### config.mk
export PLATFORM = ihp-sg13g2
export DESIGN_NAME = shift_frame_ctrl
export DESIGN_NICKNAME = d
export VERILOG_FILES = /design/src/rtl/shift_frame_ctrl.sv
export SDC_FILE = /design/constraint.sdc
export NUM_CORES = 1
export LEC_CHECK = 0
export BUFFER_PORTS_ARGS = -buffer_cell sg13g2_buf_2
export CORE_AREA = 17 17 80 83
export DETAILED_ROUTE_END_ITERATION = 6
export DIE_AREA = 0 0 97 100
export GPL_TIMING_DRIVEN = 0
export HOLD_SLACK_MARGIN = 0.1
export PLACE_DENSITY = 0.58
export SYNTH_ARGS = -nofsm -noshare
export SYNTH_HDL_FRONTEND = slang
export SYNTH_SLANG_ARGS = --single-unit
export TNS_END_PERCENT = 20
### constraint.sdc
create_clock -name clk -period 1.6 [get_ports clk]
set_input_delay 0.16 -clock clk [delete_from_list [all_inputs] [get_ports clk]]
set_output_delay 0.16 -clock clk [all_outputs]
set_load 0.1 [all_outputs]
### src/rtl/shift_frame_ctrl.sv
// Round-robin frame controller feeding a shared SIPO shift register.
// Each accepted word becomes a clear strobe, WIDTH MSB-first shift cycles and an optional idle gap.
module shift_frame_ctrl #(
  parameter int unsigned WIDTH = 4,
  parameter int unsigned GAP   = 1
) (
  input  logic             clk,
  input  logic             reset,
  input  logic             req0_valid,
  input  logic [WIDTH-1:0] req0_data,
  output logic             req0_ready,
  input  logic             req1_valid,
  input  logic [WIDTH-1:0] req1_data,
  output logic             req1_ready,
  output logic             sr_clear,
  output logic             sr_shift_en,
  output logic             sr_serial_in,
  output logic             frame_done,
  output logic             busy,
  output logic             grant_id
);

  localparam int unsigned CW       = $clog2(WIDTH);
  localparam int unsigned GW       = (GAP > 1) ? $clog2(GAP) : 1;
  localparam int unsigned GAP_M1   = (GAP > 0) ? GAP - 1 : 0;
  localparam logic [CW-1:0] CNT_LAST = CW'(WIDTH - 1);
  localparam logic [GW-1:0] GAP_LAST = GW'(GAP_M1);

  typedef enum logic [1:0] {S_IDLE, S_CLEAR, S_SHIFT, S_GAP} state_e;

  state_e           state_q, state_d;
  logic [CW-1:0]    cnt_q, cnt_d;
  logic [GW-1:0]    gap_q, gap_d;
  logic [WIDTH-1:0] word_q, word_d;
  logic             last_q, last_d;
  logic             grant_q, grant_d;
  logic             clr_q, shift_q, ser_q, done_q, busy_q;
  logic             win0, win1;
  logic [WIDTH-1:0] shifted;

  always_comb begin
    win0       = req0_valid & (~req1_valid | last_q);
    win1       = req1_valid & (~req0_valid | ~last_q);
    // Gated by reset so neither requester sees ready while the block is held in reset.
    req0_ready = reset & (state_q == S_IDLE) & win0;
    req1_ready = reset & (state_q == S_IDLE) & win1;

    state_d = state_q;
    cnt_d   = cnt_q;
    gap_d   = gap_q;
    word_d  = word_q;
    last_d  = last_q;
    grant_d = grant_q;

    case (state_q)
      S_IDLE: begin
        if (req0_ready | req1_ready) begin
          word_d  = req1_ready ? req1_data : req0_data;
          grant_d = req1_ready;
          last_d  = req1_ready;
          state_d = S_CLEAR;
        end
      end
      S_CLEAR: begin
        cnt_d   = '0;
        state_d = S_SHIFT;
      end
      S_SHIFT: begin
        if (cnt_q == CNT_LAST) begin
          gap_d   = '0;
          state_d = (GAP > 0) ? S_GAP : S_IDLE;
        end else begin
          cnt_d = cnt_q + 1'b1;
        end
      end
      S_GAP: begin
        if (gap_q == GAP_LAST) state_d = S_IDLE;
        else                   gap_d   = gap_q + 1'b1;
      end
      default: state_d = S_IDLE;
    endcase

    shifted = word_d << cnt_d;
  end

  // Outputs are decoded from the next state so they line up with the state they describe.
  always_ff @(posedge clk or negedge reset) begin
    if (!reset) begin
      state_q <= S_IDLE;
      cnt_q   <= '0;
      gap_q   <= '0;
      word_q  <= '0;
      last_q  <= 1'b1;
      grant_q <= 1'b0;
      clr_q   <= 1'b0;
      shift_q <= 1'b0;
      ser_q   <= 1'b0;
      done_q  <= 1'b0;
      busy_q  <= 1'b0;
    end else begin
      state_q <= state_d;
      cnt_q   <= cnt_d;
      gap_q   <= gap_d;
      word_q  <= word_d;
      last_q  <= last_d;
      grant_q <= grant_d;
      clr_q   <= (state_d == S_CLEAR);
      shift_q <= (state_d == S_SHIFT);
      ser_q   <= (state_d == S_SHIFT) & shifted[WIDTH-1];
      done_q  <= (state_q == S_SHIFT) && (cnt_q == CNT_LAST);
      busy_q  <= (state_d != S_IDLE);
    end
  end

  assign sr_clear     = clr_q;
  assign sr_shift_en  = shift_q;
  assign sr_serial_in = ser_q;
  assign frame_done   = done_q;
  assign busy         = busy_q;
  assign grant_id     = grant_q;

endmodule

### ihp-sg13g2_excerpts/config.mk
# Some lines of ihp-sg13g2/config.mk
# A value set with ?= is a default, which the design's own settings replace.
export DONT_USE_CELLS += \
sg13g2_lgcp_1 \
sg13g2_sighold \
sg13g2_slgcp_1 \
sg13g2_dfrbp_2
export IO_PLACER_V ?= Metal2
export IO_PLACER_H ?= Metal3
export MIN_ROUTING_LAYER    ?= Metal2
export MAX_ROUTING_LAYER    ?= Metal5
### ihp-sg13g2_excerpts/tech.lef
# Some lines of ihp-sg13g2/lef/sg13g2_tech.lef
LAYER Metal1
  TYPE ROUTING ;
  DIRECTION HORIZONTAL ;
  PITCH 0.42 ;
  WIDTH 0.16 ;
END Metal1
LAYER Metal2
  TYPE ROUTING ;
  DIRECTION VERTICAL ;
  PITCH 0.48 ;
  WIDTH 0.20 ;
END Metal2
LAYER Metal3
  TYPE ROUTING ;
  DIRECTION HORIZONTAL ;
  PITCH 0.42 ;
  WIDTH 0.20 ;
END Metal3
LAYER Metal4
  TYPE ROUTING ;
  DIRECTION VERTICAL ;
  PITCH 0.48 ;
  WIDTH 0.20 ;
END Metal4
LAYER Metal5
  TYPE ROUTING ;
  DIRECTION HORIZONTAL ;
  PITCH 0.42 ;
  WIDTH 0.20 ;
END Metal5
# Some lines of ihp-sg13g2/lef/sg13g2_stdcell.lef
SITE CoreSite
  CLASS CORE ;
  SIZE 0.48 BY 3.78 ;
END CoreSite
### ihp-sg13g2_excerpts/setRC.tcl
# Some lines of ihp-sg13g2/setRC.tcl
# Resistance in kohm and capacitance in pF, per um of wire. Final timing uses extracted values instead.
set_layer_rc -layer Metal2 -resistance 2.53519E-03 -capacitance 1.69121E-04
set_layer_rc -layer Metal3 -resistance 1.54329E-03 -capacitance 1.82832E-04
set_layer_rc -layer Metal4 -resistance 6.31424E-04 -capacitance 1.66454E-04
set_layer_rc -layer Metal5 -resistance 6.84051E-04 -capacitance 8.57431E-05
set_wire_rc -signal -resistance 2.07259E-03 -capacitance 1.73072E-04
set_wire_rc -clock -resistance 2.48603E-03 -capacitance 1.44812E-04
### ihp-sg13g2_excerpts/cells.lib
/* An excerpt, not the whole library; the values are those that the flow read. It holds, for a
   selection of cell families, the type with the most total area after synthesis (run 1). It also
   covers part of the worst setup path after layout (run 1). Delay tables are given for some arcs of
   that path. Everything else is left out. */
/* ihp-sg13g2/lib/sg13g2_stdcell_typ_1p20V_25C.lib */
library (sg13g2_stdcell_typ_1p20V_25C) {
  delay_model : table_lookup;
  capacitive_load_unit (1,pf);
  leakage_power_unit : "1pW";
  time_unit : "1ns";
  voltage_unit : "1V";
  input_threshold_pct_fall : 50;
  input_threshold_pct_rise : 50;
  nom_temperature : 25;
  nom_voltage : 1.2;
  output_threshold_pct_fall : 50;
  output_threshold_pct_rise : 50;
  slew_lower_threshold_pct_fall : 20;
  slew_lower_threshold_pct_rise : 20;
  slew_upper_threshold_pct_fall : 80;
  slew_upper_threshold_pct_rise : 80;
  operating_conditions (sg13g2_stdcell_typ_1p20V_25C) {
    process : 1;
    temperature : 25;
    voltage : 1.2;
  }
  lu_table_template (TIMING_DELAY_7x7ds1) {
    variable_1 : input_net_transition;
    variable_2 : total_output_net_capacitance;
  }
  cell (sg13g2_and2_1) {
    area : 9.072;
    pin (X) {
      direction : "output";
      function : "(A*B)";
      timing () {
        related_pin : "B";
        timing_sense : positive_unate;
        timing_type : combinational;
        cell_fall (TIMING_DELAY_7x7ds1) {
          index_1 ("0.0186, 0.0966, 0.174, 0.3294, 0.6408, 1.263, 2.5074");
          index_2 ("0.001, 0.0234, 0.039, 0.0648, 0.108, 0.18, 0.3");
          values ( \
            "0.0614448, 0.117965, 0.153018, 0.210706, 0.306659, 0.466508, 0.732921", \
            "0.0973659, 0.155017, 0.190214, 0.247848, 0.344, 0.503835, 0.770086", \
            "0.120862, 0.179861, 0.215178, 0.272913, 0.36892, 0.528953, 0.795142", \
            "0.154212, 0.216689, 0.252002, 0.309939, 0.406068, 0.566132, 0.832455", \
            "0.199945, 0.269128, 0.304506, 0.362277, 0.458214, 0.618285, 0.88465", \
            "0.256306, 0.336777, 0.373573, 0.431159, 0.526749, 0.68673, 0.952606", \
            "0.325908, 0.424188, 0.463893, 0.524454, 0.62005, 0.77953, 1.04597" \
          );
        }
      }
    }
    pin (A) {
      direction : "input";
      capacitance : 0.00254256;
      rise_capacitance : 0.00254437;
      fall_capacitance : 0.00254074;
    }
    pin (B) {
      direction : "input";
      capacitance : 0.00253612;
      rise_capacitance : 0.0025895;
      fall_capacitance : 0.00248274;
    }
  }
  cell (sg13g2_buf_1) {
    area : 7.2576;
    pin (X) {
      direction : "output";
      function : "A";
      timing () {
        related_pin : "A";
        timing_sense : positive_unate;
        timing_type : combinational;
        cell_rise (TIMING_DELAY_7x7ds1) {
          index_1 ("0.0186, 0.0966, 0.174, 0.3294, 0.6408, 1.263, 2.5074");
          index_2 ("0.001, 0.0234, 0.039, 0.0648, 0.108, 0.18, 0.3");
          values ( \
            "0.0497009, 0.115315, 0.158891, 0.230819, 0.350969, 0.551218, 0.884669", \
            "0.0829743, 0.149228, 0.192875, 0.26469, 0.385024, 0.585176, 0.91895", \
            "0.103788, 0.170779, 0.214343, 0.286279, 0.406452, 0.606907, 0.940268", \
            "0.132908, 0.202704, 0.246186, 0.317797, 0.437829, 0.63809, 0.971759", \
            "0.172056, 0.249008, 0.292117, 0.363637, 0.483223, 0.683356, 1.01661", \
            "0.224761, 0.315172, 0.358203, 0.429152, 0.5489, 0.747993, 1.08054", \
            "0.295565, 0.406667, 0.45348, 0.525325, 0.64542, 0.845755, 1.1786" \
          );
        }
      }
    }
    pin (A) {
      direction : "input";
      capacitance : 0.00226339;
      rise_capacitance : 0.00229273;
      fall_capacitance : 0.00223405;
    }
  }
  cell (sg13g2_dfrbpq_1) {
    area : 48.9888;
    cell_leakage_power : 510.516;
    pin (Q) {
      direction : "output";
      function : "IQ";
    }
    pin (CLK) {
      direction : "input";
      capacitance : 0.00276968;
      rise_capacitance : 0.00296935;
      fall_capacitance : 0.00253673;
    }
    pin (D) {
      direction : "input";
      capacitance : 0.00141962;
      rise_capacitance : 0.00140953;
      fall_capacitance : 0.00142972;
    }
    pin (RESET_B) {
      direction : "input";
      capacitance : 0.00508666;
      rise_capacitance : 0.00509659;
      fall_capacitance : 0.00507838;
    }
    ff (IQ,IQN) {
      clear : "RESET_B'";
      clocked_on : "CLK";
      next_state : "D";
    }
  }
  cell (sg13g2_inv_1) {
    area : 5.4432;
    cell_leakage_power : 63.0032;
    pin (Y) {
      direction : "output";
      function : "!(A)";
    }
    pin (A) {
      direction : "input";
      capacitance : 0.00286745;
      rise_capacitance : 0.0029192;
      fall_capacitance : 0.00281571;
    }
  }
  cell (sg13g2_mux2_1) {
    area : 18.144;
    cell_leakage_power : 246.339;
    pin (X) {
      direction : "output";
      function : "(!S*A0)+(S*A1)";
    }
    pin (A0) {
      direction : "input";
      capacitance : 0.00278055;
      rise_capacitance : 0.00282301;
      fall_capacitance : 0.00273808;
    }
    pin (A1) {
      direction : "input";
      capacitance : 0.00288461;
      rise_capacitance : 0.0029269;
      fall_capacitance : 0.00284232;
    }
    pin (S) {
      direction : "input";
      capacitance : 0.00505031;
      rise_capacitance : 0.00509659;
      fall_capacitance : 0.00500403;
    }
  }
  cell (sg13g2_o21ai_1) {
    area : 9.072;
    cell_leakage_power : 126.64;
    pin (Y) {
      direction : "output";
      function : "!((A1+A2)*B1)";
    }
    pin (A1) {
      direction : "input";
      capacitance : 0.00337155;
      rise_capacitance : 0.00346418;
      fall_capacitance : 0.00327892;
    }
    pin (A2) {
      direction : "input";
      capacitance : 0.0033406;
      rise_capacitance : 0.00352754;
      fall_capacitance : 0.00315366;
    }
    pin (B1) {
      direction : "input";
      capacitance : 0.00320963;
      rise_capacitance : 0.00329962;
      fall_capacitance : 0.00311964;
    }
  }
}
==> Yosys cells after proc, flatten, opt, wreduce, memory -nomap -nowiden <==
Cells that the tools add are included.
{ "op_classes": {"reduce_logical": 6, "n_eq_ne": 7, "bitwise_logic": 12, "shift": 1, "n_mux": 12, "n_addsub": 2} }
{ "op_table": {"columns": ["op", "count"], "rows": [
  ["4-bit 2-to-1 mux", 3],
  ["2-bit == test (second input constant)", 4],
  ["2-bit 2-to-1 mux", 4],
  ["2-bit case mux with 4 select lines", 1],
  ["1-bit bitwise AND", 6],
  ["2-bit by 1-bit == test with 1-bit output (second input constant)", 2],
  ["2-bit case mux with 2 select lines", 1],
  ["2-bit AND reduction", 2],
  ["2-bit nonzero test", 2],
  ["4-bit by 2-bit left shift with 4-bit output", 1],
  ["1-bit inverter", 3],
  ["1-bit OR", 3],
  ["2-bit by 1-bit adder with 2-bit output (second input constant)", 1],
  ["2-bit logical NOT", 1],
  ["1-bit 2-to-1 mux", 2],
  ["2-bit inequality test (second input constant)", 1],
  ["1-bit case mux with 2 select lines", 1],
  ["1-bit adder (second input constant)", 1],
  ["1-bit logical AND", 1]
]} }
{ "word_totals": {"output_inout_bits": 8, "input_bits": 12, "elab_cells": 51, "regBits": 16} }

==> Longest topological paths before layout <==
Gate-level depths: netlist (run 1).
{ "depth": {"word_depth": 9, "depth_mapped": 7, "mapped_depth_nobuf": 6} }

==> Worst setup path after synthesis (run 1) <==
OpenSTA, ideal clock, no wires.
{ "synth_path": {"path_type": "flip-flop to flip-flop", "from": "register state_q[1]", "to": "register ser_q, in the netlist sr_serial_in", "required_time_ns": 1.483, "path_buffers": 1, "arrival_ns": 0.979, "path_stages_with_launch": 8, "path_slack_ns": 0.504, "setup_time_ns": 0.117, "synth_period_minus_slack_ns": 1.096, "cell_sequence": "dfrbpq_1 > nor2_2 > nand4_1 > buf_4 > mux2_1 > mux2_1 > mux4_1 > and2_1"} }
{ "synth_via": {"elab_chain_cells": 8, "word_cells_on_any_way": 19, "cone_classes": "eq/ne: 4; shift: 1; mux: 8; bitwise: 5; reduce/logical: 1"} }
{ "synth_lines": {"columns": ["item", "line", "text"], "rows": [
  ["start: declaration", "31", "state_e state_q, state_d;"],
  ["start signal: assignment", "101", "state_q <= state_d;"],
  ["2-bit logical NOT *", "45, 46, 55", null],
  ["1-bit bitwise AND", "45, 46", null],
  ["1-bit bitwise AND (on tied branches)", "46, 45", null],
  ["4-bit 2-to-1 mux / 1-bit OR (equally long branches)", "58, 57", null],
  ["4-bit 2-to-1 mux", "57", "if (req0_ready | req1_ready) begin"],
  ["4-bit 2-to-1 mux *", "55", "case (state_q)"],
  ["net word_d[0]", "34", "logic [WIDTH-1:0] word_q, word_d;"],
  ["4-bit by 2-bit left shift with 4-bit output *", "83", "shifted = word_d << cnt_d;"],
  ["1-bit bitwise AND *", "109", "ser_q <= (state_d == S_SHIFT) & shifted[WIDTH-1];"],
  ["end signal: assignment", "109", null],
  ["end: declaration", "37", "logic clr_q, shift_q, ser_q, done_q, busy_q;"]
]} }
Mark *: on every way through the listed nets, which the timed path passes. The rest lies on a longest branch.
A chain may end at the register's enable or synchronous reset.

==> Worst setup path after layout (run 1) <==
Ends and elaborated chain as after synthesis.

==> The excerpt's cells in the synthesized netlist (run 1) <==
{ "synth_cell_usage": {"columns": ["cell_type", "count", "total_area_um2"], "rows": [
  ["dfrbpq_1", 15, 734.8],
  ["mux2_1", 8, 145.2],
  ["o21ai_1", 4, 36.3],
  ["inv_1", 6, 32.7],
  ["and2_1", 2, 18.1],
  ["buf_1", 1, 7.3],
  ["types not in the excerpt (14)", 18, 208.7],
  ["total", 54, 1183.0]
]} }

==> Worst setup path after layout (run 1), arc by arc <==
With extracted wires. A load is pins plus wire; the timer also models wire resistance, so a delay can differ from the table's value at that load.
{ "layout_path_start": {"path_type": "flip-flop to flip-flop", "launch_clock_arrival_ns": 0.1789} }
{ "layout_path_arcs": {"columns": ["cell_type", "pins", "edges", "wire_delay_in_ns", "in_slew_ns", "fanout", "output_load_pF", "cell_delay_ns"], "rows": [
  ["dfrbpq_1", "CLK->Q", "rise->rise", 0.0000, 0.0456, 6, 0.0292, 0.2507],
  ["nor2_2", "A->Y", "rise->fall", 0.0003, 0.1242, 2, 0.0084, 0.0696],
  ["and2_1", "B->X", "fall->fall", 0.0001, 0.0429, 2, 0.0086, 0.0919],
  ["o21ai_1", "B1->Y", "fall->rise", 0.0000, 0.0394, 1, 0.0028, 0.0394],
  ["buf_1", "A->X", "rise->rise", 0.0000, 0.0658, 6, 0.0386, 0.1782],
  ["mux2_1", "S->X", "rise->fall", 0.0007, 0.1627, 2, 0.0066, 0.2067],
  ["mux4_1", "A3->X", "fall->fall", 0.0001, 0.0440, 1, 0.0040, 0.1924],
  ["and2_1", "B->X", "fall->fall", 0.0000, 0.0426, 1, 0.0018, 0.0744]
]} }
{ "layout_path_end": {"arrival_ns": 1.2835, "required_time_ns": 1.6674, "path_slack_ns": 0.3840} }

==> impl_metrics.py, run 1 <==
metrics = {
    "outcome": {
        "status": "finished clean",
    },
    "worst_setup_path": {
        "cp.arrival_ns": 1.28,
        "critPathRequiredTime_ns": 1.67,
        "crit_top_cell": "and2_1",
        "cp-end-kind": "flip-flop",
        "slowest_stage": "dfrbpq_1",
        "crit_chain": "nor2_2 -> and2_1 -> o21ai_1 -> buf_1 -> mux2_1 -> mux4_1 -> and2_1",
        "startpoint_type": "flip-flop",
        "slowest_delay_ns": 0.25,
        "path_buf_inv": 1,
        "crit_family": "multiplexers",
        "worstPathMaxFanout": 6,
        "critical_path_class": "flip-flop to flip-flop",
    },
    "yosys": {
        "synthesis.nets": 66,
        "synth_seq_area_share": 0.6212,
        "ys_warn_count": 1,
        "synth_seq_cells": 15,
        "synth.avg_cell_area_um2": 21.91,
        "syn_inst": 54,
        "synth_top_area_cell": "dfrbpq_1",
        "syn_area_mm2": 0.001183,
        "ys_top_cells_by_area": "dfrbpq_1 62%, mux2_1 12%, mux4_1 3.2%, o21ai_1 3.1%, inv_1 2.8%",
        "yosys.cell_types.count": 20,
        "yosysTopAreaCellShare": 0.6212,
    },
    "timing": {
        "max_freq_ghz": 0.8223,
        "tns_ns": 0,
        "hold_viol": 0,
        "layout_min_cycle_time_ns": 1.216,
        "drv_fanout": 0,
        "slew_headroom": 0.9135,
        "setup_viol": 0,
        "drv_slew": 0,
        "layout_setup_ws_ns": 0.3840,
        "finClkSkew_ns": 0.008514,
        "tightest_slew_ns": 0.2170,
        "fin_crit_sh": 0.7600,
        "rsz0062_at_grt": "false",
    },
    "die": {
        "ios": 20,
        "start_util": 0.3135,
        "die-area_mm2": 0.009700,
        "die_y_um": 100,
        "placeableCoreArea_mm2": 0.003774,
        "die_w_um": 97,
        "taps": 0,
        "rows": 16,
    },
    "pwr": {
        "p_per_area_mw_per_mm2": 1075,
        "p_leak_nw": 151.7,
        "power_mw": 1.527,
        "vdd_drop_max_uv": 5034,
    },
    "clock_tree": {
        "postCtsSetupRepairBufs": 0,
        "cts_tree": "done",
        "cts_sinks": 15,
        "htreeDepth": 2,
        "cts_hold_buf": 0,
        "cts.path.max_buffers": 2,
        "clk_pin_slew_ns": 0.05,
        "clk_latency_ns": 0.18,
        "ctsResizeCount": 0,
        "cts-root-buf": "buf_2",
        "cts-buffers-inserted": 5,
    },
    "placed_design": {
        "pre_cts_ws_ns": 0.2412,
        "port_buffers": 19,
        "placed_area_mm2": 0.001370,
        "dp_hpwl_mm": 1.449,
        "place_congestion": 0.4869,
    },
    "global_routing": {
        "grt_pass1_vias": 480,
        "grt_max_degree": 9,
        "grt_remaining_overflow": 0,
        "track_usage": 0.03042,
        "antenna_found_initial": 0,
        "grt_pass1_wl_mm": 2.858,
    },
    "flow_run": {
        "drv_cap": 0,
    },
    "drt": {
        "num_vias": 430,
        "drt.antenna.violating_nets": 0,
        "drt_iter0_markers": 19,
        "first_pass_iters": 2,
        "wire_per_inst_um": 22.48,
        "routed_wl_mm": 1.821,
        "drc": 0,
        "via_per_inst": 5.309,
    },
    "finish": {
        "diodes": 0,
        "design_area_mm2": 0.001421,
        "top_regs": "word_q x4, cnt_q x2, state_q x2",
        "regMostFlops": "word_q",
        "syn2layout_area_growth_pct": 20.09,
        "nets": 94,
        "fillers": 249,
        "largest_reg_flops": 4,
        "drive_above_1_share": 0.3210,
    },
    "worst_hold_path": {
        "hold_class": "input pin to async pin",
    },
}
==> Yosys cell counts <==
cell,instances
mux2_1,8
a21o_1,1
mux4_1,1
nand2_1,2
nand4_1,1
nor2_2,1
nand2b_1,2
dfrbpq_1,15
xnor2_1,1
inv_1,6
or2_1,1
and3_1,1
nor2b_1,2
and2_1,2
buf_1,1
nor2_1,1
a21oi_1,1
nand3_1,2
o21ai_1,4
buf_4,1
==> layout by cell type (no fill, tap or decap) <==
cell type	Yosys	final
a21oi_1	1	1
buf_4	1	1
mux2_1	8	8
and3_1	1	1
a21o_1	1	1
inv_1	6	7
xnor2_1	1	1
buf_1	1	3
o21ai_1	4	4
and2_1	2	2
nor2_2	1	1
nand2_1	2	2
mux4_1	1	1
nand3_1	2	2
nor2_1	1	1
dfrbpq_1	15	15
nand2b_1	2	2
buf_2	0	24
nand4_1	1	1
nor2b_1	2	2
or2_1	1	1
==> report_power, final <==
group          switching (mW)  total (mW)  internal (mW)
combinational           0.376       0.580          0.204
clock                  0.0809       0.144         0.0635
sequential             0.0515       0.803          0.751
total                   0.508        1.53           1.02
==> worst reg2reg max path, stage by stage (launching register included) <==
cell and delay, ns:
dfrbpq_1 0.25, nor2_2 0.07, and2_1 0.09, o21ai_1 0.04
buf_1 0.18, mux2_1 0.21, mux4_1 0.19, and2_1 0.07
==> through the flow <==
stage,utilization,std cells,hold slack (ns)
2_1_floorplan,-,54,0.2570
3_3_place_gp,0.3591,73,0.2843
3_5_place_dp,0.3630,75,0.2891
4_1_cts,0.3764,81,0.1452
5_1_grt,0.3764,81,0.1263
6_report,0.3764,81,0.1484
==> cell families after synthesis <==
kind of cell,synth area share
AOI/OAI and AO/OA,0.04908
and+or+nand+nor,0.1166
xor gates and xnor gates,0.01227
muxes,0.1549
DFF,0.6212
buffers and inverters,0.04601
==> routing by layer <==
metal / wire length [um] / track usage / part of all wire
Metal2: 1007 / 0.07565 / 0.55
Metal3: 813 / 0.04975 / 0.45
Metal4: 0 / 0 / 0
Metal5: 0 / 0 / 0
==> path summary, 6_finish.rpt <==
kind / start / to / slack [ns] / depth (start not counted)
max: state_q[1] / sr_serial_in / 0.38 / 7
min: reset / word_q[0] / 0.15 / 1
max reg2reg: state_q[1] / sr_serial_in / 0.38 / 7
min reg2reg: last_q / last_q / 0.30 / 2
max in group asynchronous: reset / frame_done / 1.17 / 2
min in group clk: req0_valid / last_q / 0.21 / 3
==> final cells by class <==
| class | instances | area, um2 | share of cell area |
|---|---|---|---|
| Buffer | 2 | 21.77 | 0.01533 |
| Multi-Input combinational cell | 31 | 393.7 | 0.2771 |
| Sequential cell | 15 | 734.8 | 0.5172 |
| Timing Repair Buffer | 21 | 186.9 | 0.1315 |
| Clock inverter | 1 | 5.443 | 0.003831 |
| Inverter | 6 | 32.66 | 0.02299 |
| Clock buffer | 5 | 45.36 | 0.03193 |
No activity file was read; power rests on OpenSTA's default activity.
==> inputs of run 2 (changes only) <==
- clock period: 1.6 -> 1.15 ns (I/O delays scaled with it)
==> impl_metrics.py, run 2 (synthesis results as in run 1) <==
metrics = {
    "worst_setup_path": {
        "critical_path_class": "flip-flop to flip-flop",
        "worstPathMaxFanout": 5,
        "startpoint_type": "flip-flop",
        "cp-end-kind": "flip-flop",
        "critPathRequiredTime_ns": 1.22,
        "cp.arrival_ns": 1.19,
    },
    "timing": {
        "timing.hold.ws_ns": 0.1611,
        "drv_slew": 0,
        "layout_min_cycle_time_ns": 1.122,
        "tightest_slew_ns": 0.2156,
        "rsz0062_at_grt": "true",
        "max_freq_ghz": 0.8914,
        "setup_viol": 0,
        "slew_headroom": 0.9140,
        "fin_crit_sh": 0.9755,
        "finClkSkew_ns": 0.008622,
        "hold_viol": 0,
        "drv_fanout": 0,
    },
    "finish": {
        "drive_above_1_share": 0.3372,
        "top_regs": "word_q x4, cnt_q x2, state_q x2",
        "diodes": 0,
        "design_area_mm2": 0.001477,
        "regMostFlops": "word_q",
        "fillers": 248,
        "final_common_cell": "buf_2",
        "largest_reg_flops": 4,
        "syn2layout_area_growth_pct": 24.85,
        "stdcell_count": 86,
        "mostFrequentLayoutCells": "24 x buf_2, 13 x dfrbpq_1, 8 x mux2_1",
        "seq_area_um2": 738.5,
        "multiInputGateArea_um2": 393.7,
        "nets": 99,
    },
    "global_routing": {
        "track_usage": 0.03098,
        "grt_remaining_overflow": 0,
        "antenna_found_initial": 0,
        "grt_pass1_vias": 488,
        "grt_pass1_wl_mm": 2.916,
        "grt_max_degree": 9,
    },
    "die": {
        "taps": 0,
        "placeableCoreArea_mm2": 0.003774,
        "start_util": 0.3135,
        "die_w_um": 97,
        "rows": 16,
        "die-area_mm2": 0.009700,
        "ios": 20,
        "die_y_um": 100,
    },
    "drt": {
        "metal2_length_mm": 1.051,
        "metal4_length_um": 0,
        "drt_iter0_markers": 36,
        "drc": 0,
        "drt.antenna.violating_nets": 0,
        "first_pass_iters": 3,
        "via_per_inst": 5.128,
        "routed_wl_mm": 1.891,
        "wire_per_inst_um": 21.99,
        "num_vias": 441,
        "route.metal3.wl_um": 839,
    },
    "flow_run": {
        "drv_cap": 0,
    },
    "placed_design": {
        "dp_hpwl_mm": 1.449,
        "place_inst": 75,
        "placed_area_mm2": 0.001370,
        "port_buffers": 19,
        "place_congestion": 0.4869,
    },
    "clock_tree": {
        "clk_latency_ns": 0.18,
        "clk_pin_slew_ns": 0.05,
        "cts.path.max_buffers": 2,
        "cts-buffers-inserted": 5,
        "cts_tree": "done",
        "cts-root-buf": "buf_2",
        "cts_sinks": 15,
        "htreeDepth": 2,
    },
    "pwr": {
        "p_leak_nw": 149.4,
        "p_per_area_mw_per_mm2": 1467,
        "vdd_drop_max_uv": 7525,
    },
    "outcome": {
        "status": "finished clean",
    },
    "worst_hold_path": {
        "hold_class": "input pin to flip-flop",
    },
}
## run 2: changes by cell type in the layout (fill, tap and decap cells not counted)
cell           change
buf_4              +1
dfrbpq_2           +2
buf_1              +3
dfrbpq_1           -2
dlygate4sd3_1      +1
## run 2: report_power, final
| part | internal, mW | switching (mW) |
|---|---|---|
| Clock | 0.0883 | 0.113 |
| Combinational | 0.310 | 0.554 |
| Sequential | 1.05 | 0.0502 |
| Total | 1.45 | 0.718 |
## run 2: path summary, 6_finish.rpt
check | from | endpoint | depth (start not counted) | slack [ns]
min in group asynchronous | reset | cnt_q[0] | 2 | 0.34
min reg2reg | grant_id | grant_id | 1 | 0.32
max | state_q[1] | sr_serial_in | 7 | 0.03
max reg2reg | state_q[1] | sr_serial_in | 7 | 0.03
min | req0_valid | last_q | 3 | 0.16
max in group asynchronous | reset | word_q[0] | 2 | 0.66
## run 2: repair_timing
| action | in CTS | in global routing |
|---|---|---|
| setup endpoints to repair | 3 | 3 |
| pin swaps | 0 | 1 |
| cloned | 0 | 0 |
| setup buffers | 3 | 1 |
| hold buffers | 0 | 1 |
| gates resized for setup | 3 | 1 |
| endpoints found under the hold margin | 0 | 1 |
## run 2: critical path: stages (launching register included)
cell,delay (ns)
dfrbpq_2,0.20
nor2_2,0.07
nand4_1,0.11
buf_4,0.13
mux2_1,0.13
mux2_1,0.12
mux4_1,0.19
and2_1,0.07
## run 2: layout make-up
class | instances | area share
buffer | 2 | 0.01597
clock buffer | 5 | 0.03071
clock inverter | 1 | 0.003686
inverter | 6 | 0.02211
multi-input combinational | 31 | 0.2666
sequential | 15 | 0.5000
timing repair buffer | 26 | 0.1609
## run 2: per-layer routing
layer	track usage	vias up	part of all wire
Metal4	0	0	0
Metal1	-	256	-
Metal2	0.07832	185	0.56
Metal3	0.04975	0	0.44
Metal5	0	-	0
## run 2: stage by stage
step	TNS, ns	power [mW]	setup WS, ns	util
after floorplan	0	1.781	0.05398	-
after global placement	-0.09082	1.930	-0.09082	0.3591
after detailed placement	-0.1638	1.946	-0.1638	0.3630
after CTS	0	2.172	0.008402	0.3837
after global routing	-0.02854	2.278	-0.02854	0.3913
final	0	2.167	0.02820	0.3913
==> inputs of run 3 (changes only) <==
- ABC_AREA: unset -> 1
- GPL_TIMING_DRIVEN: 0 -> unset
- PLACE_DENSITY: 0.58 -> 0.6
==> impl_metrics.py, run 3 <==
metrics = {
    "outcome": {
        "status": "finished clean",
    },
    "worst_setup_path": {
        "slowest_stage": "dfrbpq_2",
        "crit_family": "simple AND/OR/NAND/NOR gates",
        "cp-end-kind": "flip-flop",
        "crit_chain": "nor3_2 -> inv_2 -> a21oi_2 -> nand3_1 -> nand3_1 -> nand3_1 -> a21oi_1",
        "worstPathMaxFanout": 6,
        "critPathRequiredTime_ns": 1.21,
        "cp.arrival_ns": 1.08,
        "startpoint_type": "flip-flop",
        "crit_top_cell": "nand3_1",
        "path_buf_inv": 1,
        "slowest_delay_ns": 0.19,
        "critical_path_class": "flip-flop to flip-flop",
    },
    "yosys": {
        "synth.avg_cell_area_um2": 16.52,
        "ys_top_cells_by_area": "dfrbpq_1 59%, nand2_1 9.2%, nand3_1 7.9%, inv_1 4.3%, nand2b_1 3.6%",
        "synth_comb_area_leader": "simple AND/OR/NAND/NOR gates",
        "synth_top_area_cell": "dfrbpq_1",
        "yosysTopAreaCellShare": 0.5853,
        "synthTopCellsByCount": "16 x nand2_1, 15 x dfrbpq_1, 11 x nand3_1",
        "synth_xor_area_frac": 0.01156,
        "synth_seq_cells": 15,
        "synthFlopType": "dfrbpq_1",
        "yosys.area_share.simple": 0.2746,
        "syn_area_mm2": 0.001256,
        "synth-compound-area-share": 0.06786,
        "synth_seq_area_share": 0.5853,
        "syn_inst": 76,
        "synthesis.nets": 88,
        "ys_warn_count": 1,
        "synth_mux_area_frac": 0,
        "yosys.cell_types.count": 14,
        "synthMostInstantiatedCell": "nand2_1",
    },
    "placed_design": {
        "port_buffers": 19,
        "dp_hpwl_mm": 1.847,
        "pre_cts_ws_ns": 0.07478,
        "place_inst": 98,
        "place_congestion": 0.5316,
    },
    "finish": {
        "final_util": 0.4346,
        "diodes": 0,
        "mostFrequentLayoutCells": "23 x buf_2, 15 x nand2_1, 13 x dfrbpq_1",
        "regMostFlops": "word_q",
        "nets": 124,
        "final_common_cell": "buf_2",
        "stdcell_count": 111,
        "largest_reg_flops": 4,
        "top_regs": "word_q x4, cnt_q x2, state_q x2",
        "syn2layout_area_growth_pct": 30.64,
        "drive_above_1_share": 0.3153,
    },
    "clock_tree": {
        "cts_hold_buf": 0,
        "cts.path.max_buffers": 2,
        "htreeDepth": 2,
        "cts-root-buf": "buf_2",
        "clk_latency_ns": 0.18,
        "cts-buffers-inserted": 5,
        "cts_sinks": 15,
        "clk_pin_slew_ns": 0.05,
        "cts_tree": "done",
    },
    "drt": {
        "routed_wl_mm": 2.365,
        "wire_per_inst_um": 21.31,
        "drt.antenna.violating_nets": 0,
        "metal4_length_um": 31,
        "route.metal3.wl_mm": 1.066,
        "drc": 0,
        "via_per_inst": 5.459,
        "metal2_length_mm": 1.267,
        "first_pass_iters": 4,
        "drt_iter0_markers": 48,
        "num_vias": 606,
    },
    "timing": {
        "slew_headroom": 0.9037,
        "layout_setup_ws_ns": 0.1319,
        "drv_fanout": 0,
        "fin_crit_sh": 0.8853,
        "setup_viol": 0,
        "tns_ns": 0,
        "tightest_slew_ns": 0.2414,
        "drv_slew": 0,
        "timing.hold.ws_ns": 0.2005,
        "finClkSkew_ns": 0.002548,
        "hold_viol": 0,
        "max_freq_ghz": 0.9822,
        "layout_min_cycle_time_ns": 1.018,
        "rsz0062_at_grt": "true",
    },
    "global_routing": {
        "grt_pass1_vias": 607,
        "grt_pass1_wl_mm": 3.888,
        "grt_remaining_overflow": 0,
        "antenna_found_initial": 0,
        "grt_max_degree": 9,
        "track_usage": 0.03911,
    },
    "die": {
        "placeableCoreArea_mm2": 0.003774,
        "ios": 20,
        "taps": 0,
        "start_util": 0.3327,
        "die_y_um": 100,
        "die_w_um": 97,
        "rows": 16,
        "die-area_mm2": 0.009700,
    },
    "worst_hold_path": {
        "hold_class": "input pin to flip-flop",
    },
    "pwr": {
        "p_seq_frac": 0.502,
        "share_comb_of_total_power": 0.404,
        "p_per_area_mw_per_mm2": 1327,
        "p_leak_nw": 141.5,
        "power_switching_mw": 0.7813,
        "swShare": 0.3589,
        "pwr-share-clk": 0.095,
        "p_int_mw": 1.396,
        "vdd_drop_max_uv": 4141,
    },
    "flow_run": {
        "drv_cap": 0,
    },
}
[run 3: changes by cell type in the layout (fill, tap and decap cells not counted), moves of 3 or more]
cell / change
mux2_1: -8
nand3_1: +9
nand2b_1: +3
nand2_1: +13
inv_1: +4
o21ai_1: -4
nand3b_1: +3
buf_1: +3
[run 3: cells by family (layout without fill, tap and decap cells)]
kind of cell,after synthesis,in the layout
DFF,15,15
and+or+nand+nor,40,40
buffers and inverters,13,48
xor gates and xnor gates,1,1
AOI/OAI and AO/OA,7,7
[run 3: cell type report]
| class | count | area, um2 |
|---|---|---|
| clock inverters | 1 | 5.443 |
| flip-flops and latches | 15 | 738.5 |
| inverters | 13 | 79.83 |
| repair buffers | 29 | 319.3 |
| fillers | 240 | 2134 |
| multi-input cells | 48 | 451.8 |
| clock buffers | 5 | 45.36 |
[run 3: through the flow]
stage | area (um2) | power (mW)
floorplan | 1259 | 1.726
global placement | 1526 | 1.944
detailed placement | 1526 | 1.951
CTS | 1577 | 2.153
global route | 1640 | 2.316
finish | 1640 | 2.177
[run 3: final timing paths]
check	start	endpoint	slack, ns	cells past startpoint
max reg2reg	state_q[1]	sr_serial_in	0.13	7
max	state_q[1]	sr_serial_in	0.13	7
min	req1_valid	sr_clear	0.20	3
max in group asynchronous	reset	frame_done	0.50	3
min in group asynchronous	reset	sr_shift_en	0.34	2
min reg2reg	word_q[2]	word_q[2]	0.30	2
[run 3: repair_timing]
item,in CTS,in global routing
endpoints found under the hold margin,0,0
gates resized for setup,0,4
endpoints found under the setup margin,0,2
setup buffers,0,7
[run 3: per-layer routing]
layer	track usage	part of all wire
Metal5	0	0
Metal4	0	0.013
Metal3	0.06077	0.45
Metal2	0.1018	0.54
[run 3: power by group through the flow]
stage | registers (mW) | logic [mW] | clock network, mW
floorplan | 1.36 | 0.362 | 0
global placement | 1.10 | 0.843 | 0
detailed placement | 1.11 | 0.845 | 0
CTS | 1.10 | 0.848 | 0.209
global route | 1.11 | 0.973 | 0.234
finish | 1.09 | 0.879 | 0.206
[run 3: tightest hold or removal path, stage by stage]
cell,delay (ns)
buf_2,0.07
nand2_1,0.05
a21oi_2,0.11
